[config.mk]
export PLATFORM = ihp-sg13g2
export DESIGN_NAME = fifo_access_arbiter
export DESIGN_NICKNAME = d
export VERILOG_FILES = /design/src/rtl/fifo_access_arbiter.sv
export SDC_FILE = /design/constraint.sdc
export NUM_CORES = 1
export LEC_CHECK = 0
export ABC_CLOCK_PERIOD_IN_PS = 2110
export BUFFER_PORTS_ARGS = -buffer_cell sg13g2_buf_2
export CAP_MARGIN = 10
export CORE_MARGIN = 35
export CORE_UTILIZATION = 46
export DETAILED_ROUTE_END_ITERATION = 10
export PLACE_DENSITY = 0.82
export REMOVE_ABC_BUFFERS = 1
export SLEW_MARGIN = 20
export SYNTH_ARGS = -nofsm -noshare
export SYNTH_HDL_FRONTEND = slang
export SYNTH_SLANG_ARGS = --single-unit
[constraint.sdc]
create_clock -name clk -period 2.11 [get_ports clk]
set_clock_uncertainty 0.15 [all_clocks]
set_input_delay 0.211 -clock clk [delete_from_list [all_inputs] [get_ports clk]]
set_output_delay 0.211 -clock clk [all_outputs]
set_load 0.02 [all_outputs]
[src/rtl/fifo_access_arbiter.sv]
`default_nettype none
// ============================================================================
//  Module   : fifo_access_arbiter
//  Purpose  : Round-robin arbiter sharing one single-access FIFO between two
//             producers and one consumer, with a flush/drain sequence.
//             Optional FIFO_ARB_LEVEL_EN adds level_o and overflow_err_o.
//  Revision : 1.0  initial release
// ============================================================================
module fifo_access_arbiter #(
    parameter int FIFO_WIDTH = 32,
    parameter int FIFO_DEPTH = 16
) (
    input  logic                  clk,
    input  logic                  rst,
    input  logic [1:0]            wr_req_i,
    input  logic [FIFO_WIDTH-1:0] wr_data0_i,
    input  logic [FIFO_WIDTH-1:0] wr_data1_i,
    output logic [1:0]            wr_gnt_o,
    input  logic                  rd_req_i,
    output logic                  rd_gnt_o,
    output logic                  rd_valid_o,
    output logic [FIFO_WIDTH-1:0] rd_data_o,
    input  logic                  flush_i,
    output logic                  flush_done_o,
    output logic                  write_en_o,
    output logic                  read_en_o,
    output logic [FIFO_WIDTH-1:0] data_in_o,
    input  logic [FIFO_WIDTH-1:0] data_out_i,
    input  logic                  full_i,
    input  logic                  empty_i
`ifdef FIFO_ARB_LEVEL_EN
    ,
    output logic [$clog2(FIFO_DEPTH+1)-1:0] level_o,
    output logic                  overflow_err_o
`endif
);

    localparam int            CW      = $clog2(FIFO_DEPTH + 1);
    localparam logic [CW-1:0] C_DEPTH = CW'(FIFO_DEPTH);
    localparam logic [1:0]    PTR_WR0 = 2'd0;
    localparam logic [1:0]    PTR_WR1 = 2'd1;
    localparam logic [1:0]    PTR_RD  = 2'd2;

    typedef enum logic [1:0] {
        ST_ARB   = 2'd0,
        ST_FLUSH = 2'd1,
        ST_DONE  = 2'd2
    } state_t;

    state_t                  state_q;
    logic [1:0]              ptr_q;
    logic [CW-1:0]           cnt_q;
    logic [CW-1:0]           cnt_d;
    logic [1:0]              wr_gnt_q;
    logic                    rd_gnt_q;
    logic                    rd_valid_q;
    logic                    flush_done_q;
    logic                    write_en_q;
    logic                    read_en_q;
    logic [FIFO_WIDTH-1:0]   data_in_q;

    logic [2:0]              elig_w;
    logic                    win_valid_w;
    logic [1:0]              win_w;
    logic [2:0]              rot_sum_w;
    logic [1:0]              ptr_d;

    // Occupancy once the operation currently on the FIFO port has landed;
    // decisions use this so back-to-back grants never over/underflow.
    assign cnt_d = cnt_q + {{(CW-1){1'b0}}, write_en_q} - {{(CW-1){1'b0}}, read_en_q};

    assign elig_w[0] = wr_req_i[0] && !wr_gnt_q[0] && (cnt_d < C_DEPTH) && !full_i;
    assign elig_w[1] = wr_req_i[1] && !wr_gnt_q[1] && (cnt_d < C_DEPTH) && !full_i;
    assign elig_w[2] = rd_req_i    && !rd_gnt_q    && (cnt_d != '0)     && !empty_i;

    // Scan from the farthest slot back to ptr so the closest eligible one wins.
    always_comb begin
        win_valid_w = 1'b0;
        win_w       = ptr_q;
        rot_sum_w   = '0;
        for (int k = 2; k >= 0; k--) begin
            rot_sum_w = {1'b0, ptr_q} + 3'(k);
            if (rot_sum_w >= 3'd3) begin
                rot_sum_w = rot_sum_w - 3'd3;
            end
            if (elig_w[rot_sum_w[1:0]]) begin
                win_valid_w = 1'b1;
                win_w       = rot_sum_w[1:0];
            end
        end
    end

    assign ptr_d = (win_w == PTR_RD) ? PTR_WR0 : (win_w + 2'd1);

    always_ff @(posedge clk or posedge rst) begin
        if (rst) begin
            state_q      <= ST_ARB;
            ptr_q        <= PTR_WR0;
            cnt_q        <= '0;
            wr_gnt_q     <= 2'b00;
            rd_gnt_q     <= 1'b0;
            rd_valid_q   <= 1'b0;
            flush_done_q <= 1'b0;
            write_en_q   <= 1'b0;
            read_en_q    <= 1'b0;
            data_in_q    <= '0;
        end else begin
            cnt_q        <= cnt_d;
            wr_gnt_q     <= 2'b00;
            rd_gnt_q     <= 1'b0;
            rd_valid_q   <= rd_gnt_q;
            flush_done_q <= 1'b0;
            write_en_q   <= 1'b0;
            read_en_q    <= 1'b0;
            data_in_q    <= '0;
            case (state_q)
                ST_ARB: begin
                    if (flush_i) begin
                        state_q <= ST_FLUSH;
                    end else if (win_valid_w) begin
                        ptr_q <= ptr_d;
                        if (win_w == PTR_RD) begin
                            rd_gnt_q  <= 1'b1;
                            read_en_q <= 1'b1;
                        end else begin
                            wr_gnt_q[win_w[0]] <= 1'b1;
                            write_en_q         <= 1'b1;
                            data_in_q          <= (win_w == PTR_WR1) ? wr_data1_i : wr_data0_i;
                        end
                    end
                end
                ST_FLUSH: begin
                    if (cnt_d != '0) begin
                        read_en_q <= 1'b1;
                    end else begin
                        state_q      <= ST_DONE;
                        flush_done_q <= 1'b1;
                    end
                end
                ST_DONE: begin
                    state_q <= ST_ARB;
                end
                default: begin
                    state_q <= ST_ARB;
                end
            endcase
        end
    end

    assign wr_gnt_o     = wr_gnt_q;
    assign rd_gnt_o     = rd_gnt_q;
    assign rd_valid_o   = rd_valid_q;
    assign rd_data_o    = data_out_i;
    assign flush_done_o = flush_done_q;
    assign write_en_o   = write_en_q;
    assign read_en_o    = read_en_q;
    assign data_in_o    = data_in_q;

`ifdef FIFO_ARB_LEVEL_EN
    logic overflow_err_q;

    // Sticky: any disagreement between our count and the FIFO's own flags.
    always_ff @(posedge clk or posedge rst) begin
        if (rst) begin
            overflow_err_q <= 1'b0;
        end else if (((cnt_q == C_DEPTH) ^ full_i) || ((cnt_q == '0) ^ empty_i)) begin
            overflow_err_q <= 1'b1;
        end
    end

    assign level_o        = cnt_q;
    assign overflow_err_o = overflow_err_q;
`endif

endmodule
`default_nettype wire

==> results of run 1 <==
-- worst paths after layout --
kind | slack (ns) | startpoint | cells after the start | endpoint
max | 0.15 | cnt_q[1] | 9 | data_in_o[5]
min | 0.01 | wr_data1_i[31] | 3 | data_in_o[31]
max reg2reg | 0.15 | cnt_q[1] | 9 | data_in_o[5]
min reg2reg | 0.11 | rd_gnt_o | 0 | rd_valid_o
max in group asynchronous | 1.12 | rst | 4 | data_in_o[8]
min in group asynchronous | 0.14 | rst | 2 | data_in_o[24]
-- cell families after synthesis --
family	Yosys count	synth area share, %
DFF	48	46.96
and+or+nand+nor	90	16.81
AOI/OAI and AO/OA	91	19.31
xor gates and xnor gates	6	1.739
buffers and inverters	62	15.18
-- final cells by class --
type	count	area (µm²)	share of cell area, %
Timing Repair Buffer	170	1702	27.76
Inverter	9	50.80	0.8286
Multi-Input combinational cell	187	1896	30.93
Sequential cell	48	2351	38.35
Clock buffer	9	130.6	2.131
-- registers in the layout (all words and copies together) (netlist names), 2 cells and up --
signal,count
ptr_q,2
cnt_q,5
wr_gnt_o,2
data_in_o,32
state_q,2
-- power by group --
part           total, mW  switching (mW)  internal, mW
Sequential          1.45          0.0702          1.38
Clock              0.347           0.190         0.157
Combinational      0.815           0.464         0.352
-- cells in the final DEF, fill, tap and decap left out, types with 2 or more instances in the layout --
| cell | instances |
|---|---|
| buf_4 | 9 |
| a21oi_1 | 18 |
| and3_1 | 2 |
| and4_1 | 2 |
| buf_1 | 28 |
| buf_2 | 114 |
| a21o_1 | 5 |
| dfrbpq_1 | 48 |
| a21oi_2 | 20 |
| or2_1 | 2 |
| o21ai_1 | 44 |
| xnor2_1 | 4 |
| a221oi_1 | 2 |
| nor2b_1 | 6 |
| xor2_1 | 2 |
| nand3_1 | 33 |
| nor3_1 | 3 |
| a22oi_1 | 2 |
| or3_1 | 4 |
| nor2_1 | 14 |
| nand2_1 | 11 |
| inv_1 | 8 |
| nand3b_1 | 2 |
| dlygate4sd3_1 | 27 |
-- worst min-delay path: stages --
cell and delay, ns:
buf_2 0.06, o21ai_1 0.04, a21oi_1 0.05
-- routing by layer --
layer	global-route usage, %	vias up
Metal2	14.08	1230
Metal4	0.1283	2
Metal3	9.949	71
Metal5	0	-
Metal1	-	1286
-- through the flow --
stage	cells	area, µm²	worst slack, ns	util, %	total power [mW]
after global routing	423	6131	0.01127	59.89	2.727
after floorplan	244	4298	0.1820	-	1.972
final	423	6131	0.1459	59.89	2.615
after detailed placement	387	5559	0.2144	54.31	2.236
after global placement	387	5559	0.2808	54.31	2.205
after CTS	405	5837	0.1897	57.02	2.594
==> results_dict.tcl, run 1 <==
set metrics [dict create \
    crit_chain "nor3_2, nand3_1, and4_1, o21ai_1, a21o_1, buf_1, buf_8, nand3_1, a21oi_1" \
    startpoint_type "flip-flop" \
    crit_arrival_ns 1.92 \
    drc 0 \
    ctsResizeCount 0 \
    synth_seq_area_share_pct 46.96 \
    place_congestion 0.5736 \
    top_layer "Metal5" \
    hold_ws_ns 0.01173 \
    fillers 535 \
    hold_path.class "in -> reg" \
    clockBufferDepth 2 \
    clock-sinks 48 \
    area_growth_pct 22.43 \
    fin_crit_sh_pct 93.08 \
    io_pins 175 \
    synth_common_cells "dfrbpq_1, o21ai_1, buf_1" \
    required_ns 2.07 \
    antenna_found_initial 0 \
    wl_metal4_um 356 \
    grt_use_total_pct 5.941 \
    synthFlopType "dfrbpq_1" \
    port_buffers 110 \
    grt_pass1_vias 2414 \
    drt_iter0_drc 108 \
    cpPeakStageDelay_ns 0.26 \
    synth_area_per_cell_um2 16.86 \
    core_um2 10240 \
    vias_per_cell 6.121 \
    ctsHoldBuffers 9 \
    critPathTopFamily "simple AND/OR/NAND/NOR gates" \
    clk_latency_ns 0.24 \
    die_area_um2 30390 \
    drtAntennaViolNets 0 \
    htreeDepth 3 \
    tap_cells 0 \
    initial_core_util_pct 48.92 \
    synth_cell_types 36 \
    maxCapViolations 0 \
    wl_mm 14.63 \
    diodes 0 \
    drtPass1Iterations 4 \
    wl_metal3_mm 6.613 \
    netlist_area_um2 5008 \
    crit_type "reg -> reg" \
    die_h_um 174.3 \
    hpwl_mm 11.66 \
    netlist.top_cell.by_area "dfrbpq_1" \
    num-nets-final 529 \
    worstPathMaxFanout 8 \
    crit_top_cell "nand3_1" \
    layout-drive-gt1-share_pct 35.93 \
    p_leak_nw 300.6 \
    yosysWarnings 1 \
    drv_fanout 0 \
    rsz0062_at_grt "false" \
    vias 2589 \
    critPathBufInv 2 \
    finalCriticalPeriod_ns 1.964 \
    finalSetupViolCount 0 \
    tightest_slew_ns 0.2674 \
    relSlewSlack_pct 89.34 \
    grt_max_degree 9 \
    cts_setup_buffers 0 \
    grt_pass1_wl_mm 19.41 \
    grt_overflow 0 \
    slew_violations 0 \
    die_w_um 174.3 \
    cp_slowest_cell "a21o_1" \
    syn_inst 297 \
    p_per_area_nw_per_um2 426.6 \
    cts_inserted_buffers 9 \
    routedWlPerCell_um 34.58 \
    path_clk_slew_ns 0.05 \
    cts_tree "done" \
    ys_ff_latch 48 \
    synth.top_cells.by_area "dfrbpq_1, o21ai_1, nand3_1" \
    wl_metal2_mm 7.626 \
    ir_drop_uv 4014 \
    status "finished clean" \
    fmax_ghz 0.5091 \
    timing.setup.tns_ns 0 \
    rows 26 \
    worstSetupEndpointType "flip-flop" \
    yosysMostFrequentCell "dfrbpq_1" \
    hold_viol 0 \
    synthDominantCellAreaShare_pct 46.96 \
    root_buffer "buf_4" \
]
Note: power is estimated with default switching activity, not from simulation.
==> run 2: changes to the inputs <==
PLACE_DENSITY = default   (was 0.82)
PLACE_DENSITY_LB_ADDON = 0.08   (was default)
==> results_dict.tcl, run 2 (synthesized netlist as in run 1, its figures left out) <==
set metrics [dict create \
    relSlewSlack_pct 90.78 \
    antenna_found_initial 0 \
    finalCriticalPeriod_ns 1.892 \
    initial_core_util_pct 48.92 \
    routedWlPerCell_um 33.50 \
    netSwitchingFraction_pct 27.25 \
    seq_area_um2 2351 \
    crit_type "reg -> reg" \
    p_leak_nw 286.6 \
    ir_drop_uv 4398 \
    clk_latency_ns 0.23 \
    timing.setup.tns_ns 0 \
    layout_commonest_cell "buf_2" \
    switchingPower_mw 0.7114 \
    area_growth_pct 25.94 \
    path_clk_slew_ns 0.05 \
    required_ns 2.06 \
    r2r_start "cnt_q[1]" \
    status "finished clean" \
    drc 0 \
    fin_crit_sh_pct 89.66 \
    power_frac_comb_pct 31.3 \
    final_cell_mix "buf_2, dfrbpq_1, o21ai_1, dlygate4sd3_1, nand3_1" \
    io_pins 175 \
    clockBufferDepth 2 \
    num-nets-final 539 \
    root_buffer "buf_4" \
    drtPass1Iterations 4 \
    place_inst 390 \
    busiest_layer "Metal2" \
    layout-drive-gt1-share_pct 35.80 \
    die_h_um 174.3 \
    final_cell_area_um2 6307 \
    internal_power_mw 1.899 \
    cts_setup_buffers 0 \
    startpoint_type "flip-flop" \
    tap_cells 0 \
    place_congestion 0.5600 \
    tightest_slew_ns 0.2312 \
    grt.metal4_usage_pct 0.3136 \
    hold_viol 0 \
    stdcell_count 433 \
    grt_overflow 0 \
    place_ws_ns 0.2156 \
    finalSetupViolCount 0 \
    die_w_um 174.3 \
    largest_reg_flops 32 \
    min_to "data_in_o[9]" \
    maxCapViolations 0 \
    hold_path.class "in -> reg" \
    worstSetupEndpointType "flip-flop" \
    r2r-end "data_in_o[21]" \
    p_per_area_nw_per_um2 414.0 \
    grtUsagemetal3_pct 10.70 \
    fillers 555 \
    grt_max_degree 9 \
    crit_arrival_ns 1.85 \
    drtAntennaViolNets 0 \
    p_seq_share_pct 55.6 \
    cts_inserted_buffers 9 \
    multi_input_area_um2 1896 \
    drv_fanout 0 \
    drt_iter0_drc 85 \
    fmax_ghz 0.5286 \
    grt_use_total_pct 6.039 \
    clock-sinks 48 \
    die_area_um2 30390 \
    ff2ff_setup_slack_ns 0.22 \
    wl_mm 14.51 \
    min_from "wr_data0_i[9]" \
    place_area_um2 5621 \
    setup_slack_ns 0.2181 \
    grtUsagemetal2_pct 13.33 \
    hold_ws_ns 0.01841 \
    startpoint "cnt_q[1]" \
    rsz0062_at_grt "false" \
    port_buffers 110 \
    grt_pass1_vias 2685 \
    slew_violations 0 \
    worstPathMaxFanout 8 \
    diodes 0 \
    pwr-share-clk_pct 13.0 \
    hold_path_depth 3 \
    hpwl_mm 11.60 \
    rows 26 \
    vias_per_cell 5.811 \
    core_um2 10240 \
    cts_tree "done" \
    htreeDepth 3 \
    vias 2516 \
    ff2ff_path_depth 8 \
    grt_pass1_wl_mm 19.94 \
]
## run 2: worst max-delay path by stage
stage | end | slack (ns) | cells after the start
global placement | data_in_o[13] | 0.28 | 8
finish | data_in_o[21] | 0.22 | 8
detailed placement | data_in_o[21] | 0.22 | 8
global route | data_in_o[31] | 0.01 | 8
CTS | data_in_o[21] | 0.21 | 8
floorplan | wr_gnt_o[1] | 0.18 | 7
## run 2: stage by stage
step           power [mW]  util, %
2_1_floorplan       1.972        -
3_3_place_gp        2.240    54.91
3_5_place_dp        2.241    54.91
4_1_cts             2.606    59.38
5_1_grt             2.749    61.61
6_report            2.611    61.61
## run 2: per-layer routing
layer | share of wire (%) | up-vias | routed length [µm]
Metal5 | 0.28 | - | 40
Metal4 | 2.0 | 4 | 291
Metal3 | 47 | 38 | 6785
Metal2 | 51 | 1166 | 7389
Metal1 | - | 1308 | -
## run 2: worst max-delay path, cell delays in order, from the launching register on
cell and delay, ns:
dfrbpq_1 0.24, nor3_2 0.16, nand3_1 0.23, and4_1 0.17, o21ai_1 0.15, a21o_1 0.24, buf_1 0.21, nand3_1 0.15
a21oi_2 0.07
## run 2: repair_timing
action | 4_1_cts | 5_1_grt
endpoints found under the hold margin | 17 | 12
gates resized for setup | 0 | 0
hold buffers | 20 | 14
## run 2: power groups by stage
stage	Combinational, mW	Clock (mW)	Sequential [mW]
2_1_floorplan	0.496	0	1.48
3_3_place_gp	0.774	0	1.47
3_5_place_dp	0.772	0	1.47
4_1_cts	0.800	0.355	1.45
5_1_grt	0.905	0.383	1.46
6_report	0.818	0.340	1.45
## run 2: area by class of cell
type | instances | share of cell area [%]
clock buffer | 9 | 2.071
timing repair buffer | 180 | 29.78
multi-input combinational | 187 | 30.06
sequential | 48 | 37.28
inverter | 9 | 0.8055
